--- config.mk ---
export PLATFORM = asap7
export DESIGN_NAME = iob_plic_claimer
export DESIGN_NICKNAME = d
export VERILOG_FILES = /design/src/rtl/iob_plic_claimer_pkg.sv /design/src/rtl/iob_plic_claimer_stats.sv /design/src/rtl/iob_plic_claimer.sv
export SDC_FILE = /design/constraint.sdc
export NUM_CORES = 1
export LEC_CHECK = 0
export ABC_AREA = 1
export BUFFER_PORTS_ARGS = -buffer_cell BUFx2_ASAP7_75t_R
export CAP_MARGIN = 25
export CORE_ASPECT_RATIO = 1.75
export CORE_MARGIN = 0.75
export CORE_UTILIZATION = 39
export CORNER = WC
export CTS_CLUSTER_DIAMETER = 30
export DETAILED_ROUTE_END_ITERATION = 16
export GPL_ROUTABILITY_DRIVEN = 0
export PLACE_DENSITY = 0.84
export SYNTH_ARGS = -nofsm -noshare
export SYNTH_HDL_FRONTEND = slang
export SYNTH_SLANG_ARGS = --single-unit
--- constraint.sdc ---
# times in ps, capacitances in fF
create_clock -name clk_i -period 387 [get_ports clk_i]
set_input_delay 58.05 -clock clk_i [delete_from_list [all_inputs] [get_ports clk_i]]
set_output_delay 58.05 -clock clk_i [all_outputs]
set_load 1 [all_outputs]
--- src/rtl/iob_plic_claimer_pkg.sv ---
// Shared types and constants for the PLIC claim/complete sequencer.
// The FSM encoding and the spurious-ID rule live here so every user agrees on them.
package iob_plic_claimer_pkg;

  typedef enum logic [2:0] {
    ST_IDLE         = 3'd0,
    ST_CLAIM_REQ    = 3'd1,
    ST_CLAIM_WAIT   = 3'd2,
    ST_DELIVER      = 3'd3,
    ST_COMPLETE_REQ = 3'd4
  } claimer_state_t;

  // The PLIC returns ID 0 when nothing is pending at claim time.
  localparam int unsigned NO_IRQ_ID = 0;

  function automatic logic id_is_spurious(input int unsigned id, input int unsigned n_sources);
    return (id == NO_IRQ_ID) || (id > n_sources);
  endfunction

endpackage

--- src/rtl/iob_plic_claimer_stats.sv ---
// Saturating claim / spurious-claim event counters for the PLIC claimer.
// Only instantiated when IOB_PLIC_CLAIMER_STATS_EN is defined.
module iob_plic_claimer_stats (
  input  logic        clk,
  input  logic        rst,
  input  logic        claim_inc,
  input  logic        spurious_inc,
  output logic [15:0] claim_cnt,
  output logic [15:0] spurious_cnt
);

  always_ff @(posedge clk) begin
    if (rst) begin
      claim_cnt    <= '0;
      spurious_cnt <= '0;
    end else begin
      if (claim_inc && (claim_cnt != 16'hFFFF)) claim_cnt <= claim_cnt + 16'd1;
      if (spurious_inc && (spurious_cnt != 16'hFFFF)) spurious_cnt <= spurious_cnt + 16'd1;
    end
  end

endmodule

--- src/rtl/iob_plic_claimer.sv ---
// Claims interrupts from a PLIC target over IOb, offers the ID to a consumer, then completes it.
// Optional event counters are built in with IOB_PLIC_CLAIMER_STATS_EN.
//
// state           | meaning
// ST_IDLE         | no transaction; samples meip_i
// ST_CLAIM_REQ    | claim read request held on IOb until accepted
// ST_CLAIM_WAIT   | waiting for claim read data (ID)
// ST_DELIVER      | ID offered to consumer until irq_ack_i
// ST_COMPLETE_REQ | complete write of ID held on IOb until accepted
module iob_plic_claimer
  import iob_plic_claimer_pkg::*;
#(
  parameter int                ADDR_W     = 16,
  parameter int                DATA_W     = 32,
  parameter int                N_SOURCES  = 8,
  parameter logic [ADDR_W-1:0] CLAIM_ADDR = 16'h2004,
  localparam int               ID_W       = $clog2(N_SOURCES + 1)
) (
  input  logic                clk_i,
  input  logic                rst_i,
  input  logic                meip_i,
  output logic                iob_avalid_o,
  output logic [ADDR_W-1:0]   iob_addr_o,
  output logic [DATA_W-1:0]   iob_wdata_o,
  output logic [DATA_W/8-1:0] iob_wstrb_o,
  input  logic                iob_ready_i,
  input  logic                iob_rvalid_i,
  input  logic [DATA_W-1:0]   iob_rdata_i,
  output logic                irq_valid_o,
  output logic [ID_W-1:0]     irq_id_o,
  input  logic                irq_ack_i,
  output logic                busy_o
`ifdef IOB_PLIC_CLAIMER_STATS_EN
  ,
  output logic [15:0]         claim_cnt_o,
  output logic [15:0]         spurious_cnt_o
`endif
);

  claimer_state_t state_q, state_d;
  logic [ID_W-1:0] id_q;
  logic [ID_W-1:0] rd_id;
  logic            rd_spurious;
  logic            capture_valid;
  logic            unused_rdata_hi;

  assign rd_id           = iob_rdata_i[ID_W-1:0];
  assign rd_spurious     = id_is_spurious(32'(rd_id), N_SOURCES);
  assign unused_rdata_hi = ^iob_rdata_i[DATA_W-1:ID_W];

  // Read data is only looked at after acceptance, so a response in the acceptance cycle is ignored.
  assign capture_valid = (state_q == ST_CLAIM_WAIT) && iob_rvalid_i && !rd_spurious;

  always_ff @(posedge clk_i) begin
    if (rst_i) begin
      state_q <= ST_IDLE;
      id_q    <= '0;
    end else begin
      state_q <= state_d;
      if (capture_valid) id_q <= rd_id;
    end
  end

  always_comb begin
    state_d      = state_q;
    iob_avalid_o = 1'b0;
    iob_addr_o   = '0;
    iob_wdata_o  = '0;
    iob_wstrb_o  = '0;
    irq_valid_o  = 1'b0;
    irq_id_o     = '0;
    busy_o       = 1'b1;
    case (state_q)
      ST_IDLE: begin
        busy_o = 1'b0;
        if (meip_i) state_d = ST_CLAIM_REQ;
      end
      ST_CLAIM_REQ: begin
        iob_avalid_o = 1'b1;
        iob_addr_o   = CLAIM_ADDR;
        if (iob_ready_i) state_d = ST_CLAIM_WAIT;
      end
      ST_CLAIM_WAIT: begin
        if (iob_rvalid_i) state_d = rd_spurious ? ST_IDLE : ST_DELIVER;
      end
      ST_DELIVER: begin
        irq_valid_o = 1'b1;
        irq_id_o    = id_q;
        if (irq_ack_i) state_d = ST_COMPLETE_REQ;
      end
      ST_COMPLETE_REQ: begin
        iob_avalid_o = 1'b1;
        iob_addr_o   = CLAIM_ADDR;
        iob_wdata_o  = DATA_W'(id_q);
        iob_wstrb_o  = '1;
        if (iob_ready_i) state_d = ST_IDLE;
      end
      default: state_d = ST_IDLE;
    endcase
  end

`ifdef IOB_PLIC_CLAIMER_STATS_EN
  logic capture_spurious;
  assign capture_spurious = (state_q == ST_CLAIM_WAIT) && iob_rvalid_i && rd_spurious;

  iob_plic_claimer_stats u_stats (
    .clk          (clk_i),
    .rst          (rst_i),
    .claim_inc    (capture_valid),
    .spurious_inc (capture_spurious),
    .claim_cnt    (claim_cnt_o),
    .spurious_cnt (spurious_cnt_o)
  );
`endif

endmodule

--- asap7_excerpts/config.mk ---
# From asap7/config.mk (excerpt)
# The design's config.mk overrides what is set with ?=.
export DONT_USE_CELLS          = *x1p*_ASAP7* *xp*_ASAP7*
export DONT_USE_CELLS          += SDF* ICG*
export IO_PLACER_H             ?= M4
export IO_PLACER_V             ?= M5
export PLACE_DENSITY ?= 0.60
export MIN_ROUTING_LAYER       ?= M2
export MIN_CLK_ROUTING_LAYER   ?= M4
export MAX_ROUTING_LAYER       ?= M7
--- asap7_excerpts/tech.lef ---
# From asap7/lef/asap7_tech_1x_201209.lef (excerpt)
LAYER M1
  TYPE ROUTING ;
  DIRECTION VERTICAL ;
  PITCH 0.036 ;
  WIDTH 0.018 ;
END M1
LAYER M2
  TYPE ROUTING ;
  DIRECTION HORIZONTAL ;
  WIDTH 0.018 ;
  PITCH 0.045 0.036 ;
END M2
LAYER M3
  TYPE ROUTING ;
  DIRECTION VERTICAL ;
  PITCH 0.036 ;
  WIDTH 0.018 ;
END M3
LAYER M4
  TYPE ROUTING ;
  DIRECTION HORIZONTAL ;
  PITCH 0.048 ;
  WIDTH 0.024 ;
END M4
LAYER M5
  TYPE ROUTING ;
  DIRECTION VERTICAL ;
  PITCH 0.048 ;
  WIDTH 0.024 ;
END M5
LAYER M6
  TYPE ROUTING ;
  DIRECTION HORIZONTAL ;
  PITCH 0.064 ;
  WIDTH 0.032 ;
END M6
LAYER M7
  TYPE ROUTING ;
  DIRECTION VERTICAL ;
  PITCH 0.064 ;
  WIDTH 0.032 ;
  TYPE ROUTING ;
  DIRECTION VERTICAL ;
END M7
# From asap7/lef/asap7sc7p5t_28_R_1x_220121a.lef (excerpt)
SITE asap7sc7p5t
  CLASS CORE ;
  SIZE 0.054 BY 0.270 ;
END asap7sc7p5t
--- asap7_excerpts/setRC.tcl ---
# From asap7/setRC.tcl (excerpt)
# Resistance in kohm and capacitance in fF, per um of wire. Final timing uses extracted values instead.
set_layer_rc -layer M2 -resistance 4.62311E-02 -capacitance 1.84542E-01
set_layer_rc -layer M3 -resistance 3.63251E-02 -capacitance 1.53955E-01
set_layer_rc -layer M4 -resistance 2.03083E-02 -capacitance 1.89434E-01
set_layer_rc -layer M5 -resistance 1.93005E-02 -capacitance 1.71593E-01
set_layer_rc -layer M6 -resistance 1.18619E-02 -capacitance 1.76146E-01
set_layer_rc -layer M7 -resistance 1.25311E-02 -capacitance 1.47030E-01
set_wire_rc -signal -resistance 3.23151E-02 -capacitance 1.73323E-01
set_wire_rc -clock -resistance 5.13971E-02 -capacitance 1.44549E-01
--- asap7_excerpts/cells.lib ---
/* Parts of the Liberty data used for synthesis and timing (excerpt, values as in the source).
   Cells: for some kinds of gate, the type with the most total area after synthesis of run 1. Some
   cells of the worst setup path after layout of run 1 are included. Some of that path's arcs have
   their delay table, with only the index points near the path's slews and loads. All files have the
   units and conditions of the first. Other cells, attributes and tables are omitted. */
/* asap7/lib/NLDM/asap7sc7p5t_INVBUF_RVT_SS_nldm_220122.lib.gz */
library (asap7sc7p5t_INVBUF_RVT_SS_nldm_211120) {
  delay_model : table_lookup;
  capacitive_load_unit (1,ff);
  leakage_power_unit : "1pW";
  time_unit : "1ps";
  voltage_unit : "1V";
  nom_temperature : 100;
  nom_voltage : 0.63;
  operating_conditions (PVT_0P63V_100C) {
    process : 1;
    temperature : 100;
    voltage : 0.63;
  }
  lu_table_template (delay_template_7x7_x1) {
    variable_1 : input_net_transition;
    variable_2 : total_output_net_capacitance;
  }
  cell (BUFx2_ASAP7_75t_R) {
    area : 0.0729;
    leakage_power () {
      value : 1885.9;
    }
    pin (Y) {
      direction : output;
      function : "A";
      timing () {
        related_pin : "A";
        timing_sense : positive_unate;
        timing_type : combinational;
        cell_rise (delay_template_7x7_x1) {
          index_1 ("20, 40");
          index_2 ("1.44, 2.88");
          values ( \
            "29.897, 35.1704", \
            "36.702, 41.9959" \
          );
        }
      }
    }
    pin (A) {
      direction : input;
      capacitance : 0.5065;
      rise_capacitance : 0.5065;
      fall_capacitance : 0.506375;
    }
  }
  cell (BUFx3_ASAP7_75t_R) {
    area : 0.08748;
    pin (Y) {
      direction : output;
      function : "A";
      timing () {
        related_pin : "A";
        timing_sense : positive_unate;
        timing_type : combinational;
        cell_rise (delay_template_7x7_x1) {
          index_1 ("20, 40");
          index_2 ("2.88, 5.76");
          values ( \
            "30.8771, 37.5719", \
            "37.6256, 44.2903" \
          );
        }
      }
    }
    pin (A) {
      direction : input;
      capacitance : 0.587707;
      rise_capacitance : 0.587656;
      fall_capacitance : 0.587707;
    }
  }
  cell (INVx2_ASAP7_75t_R) {
    area : 0.05832;
    pin (Y) {
      direction : output;
      function : "!A";
      timing () {
        related_pin : "A";
        timing_sense : negative_unate;
        timing_type : combinational;
        cell_rise (delay_template_7x7_x1) {
          index_1 ("20, 40, 80");
          index_2 ("1.44, 2.88, 5.76");
          values ( \
            "14.43, 19.3887, 28.6687", \
            "19.1038, 26.0429, 36.1645", \
            "25.2373, 34.8508, 49.1032" \
          );
        }
      }
    }
    pin (A) {
      direction : input;
      capacitance : 1.10936;
      rise_capacitance : 1.10936;
      fall_capacitance : 1.10765;
    }
  }
}
/* asap7/lib/NLDM/asap7sc7p5t_OA_RVT_SS_nldm_211120.lib.gz */
library (asap7sc7p5t_OA_RVT_SS_nldm_211120) {
  cell (OAI21x1_ASAP7_75t_R) {
    area : 0.11664;
    leakage_power () {
      value : 1909.21;
    }
    pin (Y) {
      direction : output;
      function : "(!A1 * !A2) + (!B)";
    }
    pin (A1) {
      direction : input;
      capacitance : 1.02824;
      rise_capacitance : 1.02824;
      fall_capacitance : 1.01848;
    }
    pin (A2) {
      direction : input;
      capacitance : 0.874367;
      rise_capacitance : 0.874367;
      fall_capacitance : 0.872499;
    }
    pin (B) {
      direction : input;
      capacitance : 1.16756;
      rise_capacitance : 1.16664;
      fall_capacitance : 1.16756;
    }
  }
}
/* asap7/lib/NLDM/asap7sc7p5t_SEQ_RVT_SS_nldm_220123.lib */
library (asap7sc7p5t_SEQ_RVT_SS_nldm_220123) {
  lu_table_template (delay_template_7x7) {
    variable_1 : input_net_transition;
    variable_2 : total_output_net_capacitance;
  }
  cell (DFFHQNx1_ASAP7_75t_R) {
    area : 0.2916;
    leakage_power () {
      value : 3148.24;
    }
    pin (QN) {
      direction : output;
      function : "IQN";
    }
    pin (CLK) {
      direction : input;
      capacitance : 0.446638;
      rise_capacitance : 0.446567;
      fall_capacitance : 0.446638;
    }
    pin (D) {
      direction : input;
      capacitance : 0.524726;
      rise_capacitance : 0.524726;
      fall_capacitance : 0.518657;
    }
    ff (IQN,IQNN) {
      clocked_on : "CLK";
      next_state : "!D";
    }
  }
  cell (DFFHQNx2_ASAP7_75t_R) {
    area : 0.30618;
    pin (QN) {
      direction : output;
      function : "IQN";
      timing () {
        related_pin : "CLK";
        timing_sense : non_unate;
        timing_type : rising_edge;
        cell_fall (delay_template_7x7) {
          index_1 ("10, 20, 40");
          index_2 ("2.88, 5.76");
          values ( \
            "98.9189, 113.782", \
            "102.521, 117.31", \
            "109.42, 124.205" \
          );
        }
      }
    }
    pin (CLK) {
      direction : input;
      capacitance : 0.44817;
      rise_capacitance : 0.44817;
      fall_capacitance : 0.446599;
    }
    pin (D) {
      direction : input;
      capacitance : 0.52508;
      rise_capacitance : 0.52508;
      fall_capacitance : 0.519063;
    }
    ff (IQN,IQNN) {
      clocked_on : "CLK";
      next_state : "!D";
    }
  }
}
/* asap7/lib/NLDM/asap7sc7p5t_SIMPLE_RVT_SS_nldm_211120.lib.gz */
library (asap7sc7p5t_SIMPLE_RVT_SS_nldm_211120) {
  lu_table_template (delay_template_7x7_x1) {
    variable_1 : input_net_transition;
    variable_2 : total_output_net_capacitance;
  }
  cell (AND3x1_ASAP7_75t_R) {
    area : 0.08748;
    pin (Y) {
      direction : output;
      function : "(A * B * C)";
      timing () {
        related_pin : "B";
        timing_sense : positive_unate;
        timing_type : combinational;
        cell_rise (delay_template_7x7_x1) {
          index_1 ("10, 20, 40");
          index_2 ("1.44, 2.88, 5.76");
          values ( \
            "40.8306, 51.0762, 70.0418", \
            "43.2361, 53.491, 72.458", \
            "47.922, 58.1606, 77.1528" \
          );
        }
      }
    }
    pin (A) {
      direction : input;
      capacitance : 0.548668;
      rise_capacitance : 0.547046;
      fall_capacitance : 0.548668;
    }
    pin (B) {
      direction : input;
      capacitance : 0.511133;
      rise_capacitance : 0.511133;
      fall_capacitance : 0.501984;
    }
    pin (C) {
      direction : input;
      capacitance : 0.510343;
      rise_capacitance : 0.510343;
      fall_capacitance : 0.499426;
    }
  }
  cell (NAND2x1_ASAP7_75t_R) {
    area : 0.08748;
    leakage_power () {
      value : 1019.9;
    }
    pin (Y) {
      direction : output;
      function : "(!A) + (!B)";
    }
    pin (A) {
      direction : input;
      capacitance : 0.924899;
      rise_capacitance : 0.924899;
      fall_capacitance : 0.89242;
    }
    pin (B) {
      direction : input;
      capacitance : 0.924444;
      rise_capacitance : 0.924352;
      fall_capacitance : 0.924444;
    }
  }
  cell (NOR2x1_ASAP7_75t_R) {
    area : 0.08748;
    leakage_power () {
      value : 1352.53;
    }
    pin (Y) {
      direction : output;
      function : "(!A * !B)";
    }
    pin (A) {
      direction : input;
      capacitance : 0.940205;
      rise_capacitance : 0.913092;
      fall_capacitance : 0.940205;
    }
    pin (B) {
      direction : input;
      capacitance : 0.955654;
      rise_capacitance : 0.955654;
      fall_capacitance : 0.953931;
    }
  }
}
=== After elaboration in Yosys (flattened, before gate mapping) ===
Index checks and enable logic that the tools add are counted.
W data, S select, Z words.

* Register bits after elaboration: 7
* Latch bits: 0
* Memory bits (writable): 0
* Memory bits (read-only): 0
* Bits of input ports: 38
* Logic and storage cells: 34
* Memories: 0

* Add/subtract/negate cells: 0
* Multiply operators: 0
* Divide/modulo/power cells: 0
* Magnitude comparators: 1
* Equal/unequal tests: 9
* Shift operators: 0
* Mux-type cells: 14
* Bitwise operators: 0
* Reduce and logical (&&, ||, !) cells: 8

{| class="wikitable"
|+ Operators by type and width
! kind !! count
|-
| $mux W3 || 5
|-
| $pmux W3 S5 || 1
|-
| $mux W14 || 1
|-
| $mux W4 || 3
|-
| $ne A2 B2 Y1 const B || 5
|-
| $eq A3 B2 Y1 const B || 2
|-
| $reduce_and A5 Y1 || 1
|-
| $gt A4 B4 Y1 const B || 1
|-
| $logic_not A4 Y1 || 1
|-
| $eq A3 B1 Y1 const B || 1
|-
| $eq A3 B3 Y1 const B || 1
|-
| $logic_not A3 Y1 || 1
|-
| $mux W1 || 3
|-
| $logic_and A1 B1 Y1 || 2
|-
| $mux W2 || 1
|-
| $reduce_or A2 Y1 || 1
|-
| $logic_not A1 Y1 || 1
|-
| $logic_or A1 B1 Y1 || 1
|}

=== Longest topological paths before layout ===
Gate-level depths: netlist of run 1.

* Depth in word-level cells: 5
* Gate-level depth with buffers: 8
* Gate-level depth less buffers: 8

=== Worst setup path before layout of run 1 ===
Ideal clock, no wire load.

* Kind: reg2reg
* Start: register state_q[1]
* End: register state_q[0]
* Setup time: 28.6 ps
* Arrival time: 320.5 ps
* Path slack: 37.9 ps
* Stages on the path, launching flop included: 8
* Clock period less this slack: 349.1 ps
* Cells stage by stage: DFFHQNx1 -> INVx2 -> NAND3x2 -> NOR2x1 -> NOR2x2 -> NAND2x2 -> AO21x2 -> NOR2x2

* Word-level cells in the longest chain between the ends: 3
* Elaborated cells between the ends (all ways): 12

{| class="wikitable"
|+ Ends and longest elaborated chain
! element !! RTL line !! RTL
|-
| from (decl) || iob_plic_claimer.sv:40 || <nowiki>claimer_state_t state_q, state_d;</nowiki>
|-
| from (signal assigned) || iob_plic_claimer.sv:59 || <nowiki>state_q <= state_d;</nowiki>
|-
| $eq A3 B2 Y1 (tied with other cells) || iob_plic_claimer.sv:73 || <nowiki>case (state_q)</nowiki>
|-
| $ne A2 B2 Y1 (no source line) || -- ||
|-
| $reduce_and A5 Y1 (no source line) || -- ||
|}

Parallel ways exist; a longest one is shown, timed or not.
A chain may end at the register's enable or synchronous reset.

=== Worst setup path after layout of run 1 ===
* Start: register state_q[0]
* End: output irq_valid_o

* Word-level cells in the longest chain between the ends: 2

{| class="wikitable"
|+ Ends and longest elaborated chain
! element !! RTL line !! RTL
|-
| $eq A3 B2 Y1 || iob_plic_claimer.sv:73 ||
|-
| $mux W1 || iob_plic_claimer.sv:73 ||
|-
| to (decl) || iob_plic_claimer.sv:29 || <nowiki>output logic irq_valid_o,</nowiki>
|}

Every way passes these cells.

=== Cells and area after synthesis of run 1, for the excerpt's cell types ===
{| class="wikitable"
|+ Cells by type
! cell type !! count !! area (um^2)
|-
| BUFx2 || 48 || 3.499
|-
| DFFHQNx1 || 7 || 2.041
|-
| NOR2x1 || 11 || 0.962
|-
| OAI21x1 || 7 || 0.816
|-
| NAND2x1 || 9 || 0.787
|-
| AND3x1 || 6 || 0.525
|-
| INVx2 || 2 || 0.117
|-
| other types (17) || 41 || 4.287
|-
| all cells || 131 || 13.035
|}

=== Worst setup path after layout of run 1, arc by arc ===
With extracted wires. A load is pins plus wire; the timer also models wire resistance, so a delay can differ from the table's value at that load.

* Kind: reg2out
* Clock arrival at the launching flip-flop: 54.1 ps

{| class="wikitable"
|+ Arc by arc
! cell type !! pins !! edge in and out !! input wire delay (ps) !! slew at the input (ps) !! output load (fF) !! arc delay (ps)
|-
| DFFHQNx2 || CLK -> QN || rise -> fall || 0.0 || 23.3 || 3.83 || 108.4
|-
| INVx2 || A -> Y || fall -> rise || 0.5 || 55.3 || 2.49 || 27.2
|-
| BUFx3 || A -> Y || rise -> rise || 0.1 || 32.5 || 4.58 || 38.9
|-
| AND3x1 || B -> Y || rise -> rise || 0.3 || 28.8 || 1.97 || 49.0
|-
| BUFx2 || A -> Y || rise -> rise || 0.2 || 37.8 || 1.11 || 34.7
|}

* Arrival time: 313.6 ps
* Required time: 328.9 ps
* Path slack: 15.4 ps

==> results of run 1 <==
-- placed cells by master, fill, tap and decap left out --
master     n
DFFHQNx2   2
NAND2x2    4
OAI21x1    7
AND4x1     1
OR4x1      1
AND3x1     6
NOR2x1    11
AOI21x1    5
TIELOx1   42
NOR2x2     2
INVx4      1
INVx2      2
AO21x2     1
AND2x4     2
AND2x2     3
XOR2x2     1
NAND3x2    1
NAND2x1    8
BUFx3      2
NOR3x1     1
NAND3x1    3
INVx1     12
INVx3      1
DFFHQNx1   5
BUFx2     36
-- registers in the layout (all words and copies together), names as in the netlist --
name and cells:
id_q 4, state_q 3
-- worst max path at each step --
stage	to	slack [ps]
5_1_grt	irq_valid_o	3
3_3_place_gp	state_q[0]	21
6_report	irq_valid_o	15
4_1_cts	iob_addr_o[13]	5
2_1_floorplan	state_q[0]	38
3_5_place_dp	state_q[0]	19
-- per-stage QoR --
stage	worst slack (ps)	instance area (sq um)	hold WS, ps	util
2_1_floorplan	37.9	14.8	49.4	-
3_3_place_gp	20.8	14.9	81.5	0.457
3_5_place_dp	18.6	14.9	81.8	0.457
4_1_cts	5.08	15.5	19.5	0.474
5_1_grt	2.69	15.6	17.3	0.476
6_report	15.4	15.6	20.6	0.476
-- layer usage --
layer,vias to the layer above,share of wire,track usage
M2,408,0.28,0.0734
M4,28,0.14,0.0280
M3,76,0.49,0.109
M6,0,0,0
M7,-,0,0
M1,368,-,-
M5,0,0.078,0.0422
-- what timing repair did --
action / 4_1_cts / 5_1_grt
cloned: 0 / 0
setup endpoints to repair: 12 / 3
setup buffers: 4 / 0
gates resized for setup: 2 / 2
-- layout make-up --
type	instances	area [sq um]
fill	193	17.1
clock buffer	4	0.292
timing repair buffer	34	2.51
sequential	7	2.07
inverter	16	0.802
tie	42	1.84
tap	56	1.63
multi-input combinational	57	6.42
-- Yosys cell counts --
| library cell | count | area (sq um) |
|---|---|---|
| BUFx2 | 48 | 3.50 |
| NOR2x1 | 11 | 0.962 |
| AND2x4 | 2 | 0.292 |
| NOR2x2 | 2 | 0.292 |
| OR4x1 | 1 | 0.102 |
| NAND2x2 | 3 | 0.437 |
| AND2x2 | 3 | 0.262 |
| TIELOx1 | 1 | 0.0437 |
| INVx4 | 1 | 0.0875 |
| INVx1 | 12 | 0.525 |
| INVx2 | 2 | 0.117 |
| NAND3x2 | 1 | 0.292 |
| NAND2x1 | 9 | 0.787 |
| NAND3x1 | 3 | 0.481 |
| NOR3x1 | 1 | 0.160 |
| XOR2x2 | 1 | 0.160 |
| INVx3 | 1 | 0.0729 |
| AND3x1 | 6 | 0.525 |
| DFFHQNx1 | 7 | 2.04 |
| OAI21x1 | 7 | 0.816 |
| AOI21x1 | 5 | 0.583 |
| AO21x2 | 1 | 0.102 |
| BUFx6f | 2 | 0.292 |
| AND4x1 | 1 | 0.102 |
-- worst register-to-register path, delay by kind of cell (launching register included) --
family,cells,stage delay (ps)
DFF,1,108
AOI/OAI and AO/OA,1,44
buffers and inverters,1,53
and+or+nand+nor,5,141
-- cell families (layout without fill, tap and decap cells) --
kind of cell	Yosys count	count (layout)	share of synthesized area
flops	7	7	0.157
simple gates	43	43	0.360
buf+inv	66	54	0.352
xor+xnor	1	1	0.0123
other cells	1	42	0.00336
compound gates	13	13	0.115
-- power by group --
part / total (W) / switching, W / internal, W
combinational: 0.0000988 / 0.0000561 / 0.0000426
clock: 0.0000143 / 0.00000620 / 0.00000809
sequential: 0.0000309 / 0.00000610 / 0.0000248
total: 0.000144 / 0.0000684 / 0.0000755
==> flow_summary.yaml, run 1 <==
setup_path:
  r2r_end: "state_q[0]"
  path_cells: "INVx2 > BUFx3 > AND3x1 > BUFx2"
  worstPathArrival_ps: 314
  required_ps: 329
  path_buf_inv: 3
  regToRegStartpoint: "state_q[0]"
  cp_max_fo: 6
  startpoint: "state_q[0]"
  end_kind: "primary output"
  slowest_delay_ps: 108
  path_delay_family: "flip-flops"
  path_class: "reg -> out"
  path_depth: 4
  critPathLaunchType: "register"
  r2r_setup_slack_ps: 27
  crit_slowest_cell: "DFFHQNx2"
  r2r_cells: 7
placed_design:
  port_buffers: 26
  place.detailed.hpwl_microns: 200
  placed_cells: 209
floorplan:
  rows: 28
  die_w_microns: 5.87
  die_area_sq_um: 53.7
  design.portCount: 97
  chipHeight_microns: 9.15
  design.core.area_sq_um: 32.7
  start_util: 0.399
run:
  drv_cap: 0
sta:
  clock_skew_ps: 2.59
  drv_slew: 0
  worstMarginPinSlew_ps: 97.7
  fin_crit_sh: 0.960
  finalHoldViolCount: 0
  post-route-min-period_ps: 372
  timing.fmax_mhz: 2690
  slew-limit-headroom: 0.695
  setup_viol_count_final: 0
  fin_setup_tns_ps: 0
  rsz0062_at_grt: "false"
cts:
  ctsHoldBuffers: 0
  clkSinkCount: 7
  clock_latency_ps: 54
  clock_path_buffers: 2
  htreeDepth: 1
  cts_root_buffer: "BUFx2"
  cts_tree: "built"
  path_clk_slew_ps: 23
  cts_inserted_buffers: 3
routing:
  routedWlPerCell_microns: 1.01
  wl_m4_microns: 30
  antenna_left: 0
  drtIter0Drc: 9
  vias: 880
  wl_m2_microns: 62
  drc: 0
  first_pass_iters: 3
  wl_m3_microns: 107
  routed_wl_microns: 218
  routed_via_density: 4.07
logic_synthesis:
  syn_inst: 131
  avgSynthCellArea_sq_um: 0.0995
  syn_area_sq_um: 13.0
  yosysSeqAreaShare: 0.157
  synth.distinct_cells: 24
  ys_ff_latch: 7
  synth_warnings: 1
global_route:
  grt_max_degree: 8
  overflow: 0
  grt_pass1_wl_microns: 365
  grt_pass1_vias: 1007
  grtUsageTotal: 0.0518
outcome:
  status: "finished, final reports clean"
power:
  design_power_total_w: 0.000144
  peakVddDrop_mv: 2.78
  p_per_area_nw_per_um2: 9260
  p_leak_nw: 160
min_path:
  holdPathStages: 2
  hp-class: "in -> reg"
  min_from: "rst_i"
  min_to: "state_q[1]"
finish:
  area_delta_synth_final_pct: 19.3
  final_cell_count_no_fill: 216
  drive_above_1_share: 0.363
  diodes: 0
  final_nets: 199
(Power assumes the default switching activity.)
==> run 2, diff against run 1 <==
--- a/config.mk
+++ b/config.mk
@@ -12,6 +12,7 @@
 export CORE_MARGIN = 0.75
 export CORE_UTILIZATION = 39
 export CORNER = WC
+export CTS_BUF_LIST = BUFx4_ASAP7_75t_R BUFx8_ASAP7_75t_R BUFx16f_ASAP7_75t_R
 export CTS_CLUSTER_DIAMETER = 30
 export DETAILED_ROUTE_END_ITERATION = 16
 export GPL_ROUTABILITY_DRIVEN = 0
==> run 2 against run 1 <==
Against the previous run: flip-flop and latch count unchanged; critical path type unchanged; register-to-register slack about the same; highest routed layer unchanged; power increased by 4.7%; combinational power about the same; sequential power decreased by 3%; largest power group unchanged; sequential share of layout area decreased by 0.17 points; design area increased by 1.3%; fmax decreased by 3.0%; final cell count increased by 0.93%; die area unchanged.
==> flow_summary.yaml, run 2 (same netlist as run 1, synthesis figures left out) <==
outcome:
  status: "finished, final reports clean"
setup_path:
  end_kind: "primary output"
  path_class: "reg -> out"
  cp_max_fo: 6
  worstPathArrival_ps: 325
  critPathLaunchType: "register"
  required_ps: 329
placed_design:
  place.detailed.hpwl_microns: 200
  placed_cells: 209
  dpl_cell_area_sq_um: 14.9
  dp_slack_ps: 18.6
  port_buffers: 26
cts:
  ctsHoldBuffers: 0
  htreeDepth: 1
  clkSinkCount: 7
  path_clk_slew_ps: 19
  clock_path_buffers: 2
  cts_inserted_buffers: 3
  cts_root_buffer: "BUFx4"
  clock_latency_ps: 65
  cts_tree: "built"
sta:
  worst_slack_ps: 3.77
  fin_setup_tns_ps: 0
  clock_skew_ps: 1.55
  post-route-min-period_ps: 383
  finalHoldViolCount: 0
  rsz0062_at_grt: "true"
  setup_viol_count_final: 0
  worstMarginPinSlew_ps: 96.3
  drv_slew: 0
  fin_crit_sh: 0.990
  slew-limit-headroom: 0.699
  timing.fmax_mhz: 2610
finish:
  regMostFlops: "id_q"
  multi_input_area_sq_um: 6.36
  final_cell_mix: "TIELOx1, BUFx2, INVx1"
  area.sequential_sq_um: 2.07
  drive_above_1_share: 0.364
  top_regs: "id_q x4, state_q x3"
  final_nets: 201
  diodes: 0
  final_cell_count_no_fill: 218
  stdcell_area_sq_um: 15.8
  layout_commonest_cell: "TIELOx1"
  largest_reg_flops: 4
  area_delta_synth_final_pct: 20.9
  nFillCells: 190
global_route:
  overflow: 0
  grt_max_degree: 8
  grtUsageTotal: 0.0519
  grt_pass1_wl_microns: 365
  grt_pass1_vias: 1014
floorplan:
  rows: 28
  design.core.area_sq_um: 32.7
  chipHeight_microns: 9.15
  die_area_sq_um: 53.7
  design.portCount: 97
  die_w_microns: 5.87
  start_util: 0.399
routing:
  drtIter0Drc: 6
  vias: 883
  routed_wl_microns: 218
  routed_via_density: 4.05
  first_pass_iters: 3
  antenna_left: 0
  routedWlPerCell_microns: 1.00
  drc: 0
power:
  p_per_area_nw_per_um2: 9570
  p_leak_nw: 165
  peakVddDrop_mv: 3.16
min_path:
  hp-class: "in -> reg"
run:
  drv_cap: 0
-- run 2: changes by cell type in the layout (fill, tap and decap cells not counted) --
cell / before / now
NAND2x1: 8 / 9
NAND2x2: 4 / 3
BUFx2: 36 / 34
BUFx4: 0 / 4
-- run 2: worst paths after layout --
check | slack [ps] | to | startpoint | cells past startpoint
worst max-delay path | 4 | irq_valid_o | state_q[0] | 4
worst min-delay path | 11 | state_q[1] | rst_i | 2
worst max register to register | 29 | state_q[0] | state_q[2] | 7
worst min register to register | 87 | id_q[3] | id_q[3] | 1
-- run 2: cell type report --
type,instances,share of cell area
Timing Repair Buffer,36,0.168
Multi-Input combinational cell,57,0.403
Tie cell,42,0.117
Sequential cell,7,0.131
Clock buffer,4,0.0259
Inverter,16,0.0509
Tap cell,56,0.104
-- run 2: per-stage QoR --
step,utilization,total power (W),hold slack [ps]
floorplan,-,0.000117,49.4
detailed placement,0.457,0.000125,81.8
CTS,0.483,0.000152,10.1
finish,0.483,0.000151,10.8
global route,0.483,0.000158,10.0
global placement,0.457,0.000124,81.5
-- run 2: where the power goes --
group	internal, W	switching [W]
clock	0.0000144	0.00000631
combinational	0.0000436	0.0000564
sequential	0.0000248	0.00000504
-- run 2: what timing repair did --
| action | in CTS | in global routing |
|---|---|---|
| resized for setup | 2 | 0 |
| pin swaps | 0 | 0 |
| setup buffers | 6 | 0 |
| setup endpoints to repair | 12 | 4 |
| cloned | 0 | 0 |
-- run 2: per-layer routing --
layer  routed length, microns  global-route usage
M4                         29              0.0280
M6                          0                   0
M3                        108               0.111
M2                         62              0.0727
M5                         18              0.0422
M7                          0                   0
-- run 2: worst max-delay path, stage by stage (launching register included) --
cell	delay, ps
DFFHQNx2	107
INVx2	22
BUFx2	43
AND3x1	52
BUFx2	35
==> run 3, diff against run 2 <==
--- a/config.mk
+++ b/config.mk
@@ -9,14 +9,14 @@
 export BUFFER_PORTS_ARGS = -buffer_cell BUFx2_ASAP7_75t_R
 export CAP_MARGIN = 25
 export CORE_ASPECT_RATIO = 1.75
-export CORE_MARGIN = 0.75
+export CORE_MARGIN = 2.5
 export CORE_UTILIZATION = 39
 export CORNER = WC
 export CTS_BUF_LIST = BUFx4_ASAP7_75t_R BUFx8_ASAP7_75t_R BUFx16f_ASAP7_75t_R
 export CTS_CLUSTER_DIAMETER = 30
 export DETAILED_ROUTE_END_ITERATION = 16
 export GPL_ROUTABILITY_DRIVEN = 0
-export PLACE_DENSITY = 0.84
+export PLACE_DENSITY = 0.94
 export SYNTH_ARGS = -nofsm -noshare
 export SYNTH_HDL_FRONTEND = slang
 export SYNTH_SLANG_ARGS = --single-unit
==> run 3 against run 2 <==
Against the previous run: critical path depth grew 1; non-clock buffer count is the same; global-route usage shrank 1.6 points; largest power group unchanged; via count grew 2.3%; largest cell class unchanged; flip-flop and latch count is the same; hold slack lost 0.68 ps; register-to-register slack lost 8 ps.
==> flow_summary.yaml, run 3 (same netlist as run 1, synthesis figures left out) <==
setup_path:
  cp_max_fo: 7
  path_class: "reg -> out"
  slowest_delay_ps: 73
  worstPathArrival_ps: 325
  path_buf_inv: 2
  required_ps: 329
  cp_common_cell: "NAND2x1"
  path_cells: "BUFx3 > AND2x4 > NAND2x1 > NAND2x1 > BUFx2"
  end_kind: "primary output"
  crit_slowest_cell: "DFFHQNx1"
  path_delay_family: "simple AND/OR/NAND/NOR gates"
  r2r_setup_slack_ps: 21
  critPathLaunchType: "register"
cts:
  cts_root_buffer: "BUFx4"
  ctsHoldBuffers: 0
  clock_path_buffers: 2
  clkSinkCount: 7
  htreeDepth: 1
  cts_tree: "built"
  cts_inserted_buffers: 3
  clock_latency_ps: 66
  path_clk_slew_ps: 20
sta:
  fin_hold_ws_ps: 10.1
  clock_skew_ps: 2.00
  timing.fmax_mhz: 2610
  post-route-min-period_ps: 383
  setup_viol_count_final: 0
  fin_setup_tns_ps: 0
  slew-limit-headroom: 0.692
  fin_crit_sh: 0.989
  worstMarginPinSlew_ps: 98.5
  finalHoldViolCount: 0
  drv_slew: 0
  rsz0062_at_grt: "true"
outcome:
  status: "finished, final reports clean"
finish:
  regMostFlops: "id_q"
  largest_reg_flops: 4
  final_nets: 201
  top_regs: "id_q x4, state_q x3"
  area_delta_synth_final_pct: 21.8
  final_core_util: 0.504
  layout_commonest_cell: "TIELOx1"
  stdcell_area_sq_um: 15.9
  final_cell_mix: "TIELOx1, BUFx2, INVx1"
  drive_above_1_share: 0.370
  diodes: 0
power:
  peakVddDrop_mv: 2.98
  p_leak_nw: 172
  p_per_area_nw_per_um2: 9750
  design_power_total_w: 0.000155
routing:
  wl_m2_microns: 106
  routed_wl_microns: 344
  vias: 903
  wl_m3_microns: 129
  antenna_left: 0
  drtIter0Drc: 19
  wl_m4_microns: 81
  drc: 0
  first_pass_iters: 3
  routedWlPerCell_microns: 1.59
  routed_via_density: 4.18
floorplan:
  die_w_microns: 9.37
  die_area_sq_um: 119
  chipHeight_microns: 12.6
  rows: 27
  design.core.area_sq_um: 31.5
  start_util: 0.414
  design.portCount: 97
placed_design:
  dpl_cell_area_sq_um: 14.8
  port_buffers: 26
  place.detailed.hpwl_microns: 319
global_route:
  overflow: 0
  grt_pass1_wl_microns: 516
  grt_pass1_vias: 954
  grtUsageTotal: 0.0355
  grt_max_degree: 8
run:
  drv_cap: 0
min_path:
  hp-class: "in -> reg"
[run 3: cell type report]
class,instances,area [sq um]
inverters,16,0.802
clock buffers,4,0.408
tie cells,42,1.84
well taps,54,1.57
flip-flops and latches,7,2.06
repair buffers,36,2.77
fillers,190,15.6
multi-input cells,57,6.43
[run 3: path summary, 6_finish.rpt]
kind / cells after the start / end / from
worst max-delay path: 5 / iob_avalid_o / state_q[2]
worst min-delay path: 2 / state_q[1] / rst_i
worst max register to register: 8 / state_q[0] / state_q[1]
worst min register to register: 1 / id_q[3] / id_q[3]
[run 3: repair_timing]
item,4_1_cts,5_1_grt
endpoints found under the hold margin,0,0
cloned,0,0
setup buffers,4,2
pin swaps,0,2
endpoints found under the setup margin,12,9
resized for setup,4,5
[run 3: through the flow]
stage	instances	setup WS [ps]
6_report	216	4.36
5_1_grt	216	-8.01
4_1_cts	214	1.13
3_5_place_dp	206	16.0
3_3_place_gp	206	21.0
2_1_floorplan	172	37.9
[run 3: layer usage]
metal  share of wire  GRT usage  up-vias
M1                 -          -      372
M2              0.31     0.0524      437
M3              0.38     0.0587       72
M4              0.24     0.0441       22
M5             0.076     0.0242        0
M6                 0          0        0
M7                 0          0        -
[run 3: where the power goes]
part | leakage (nW) | internal (W) | switching [W]
combinational | 147 | 0.0000457 | 0.0000599
clock | 6.60 | 0.0000144 | 0.00000636
sequential | 18.9 | 0.0000245 | 0.00000382
total | 172 | 0.0000846 | 0.0000700
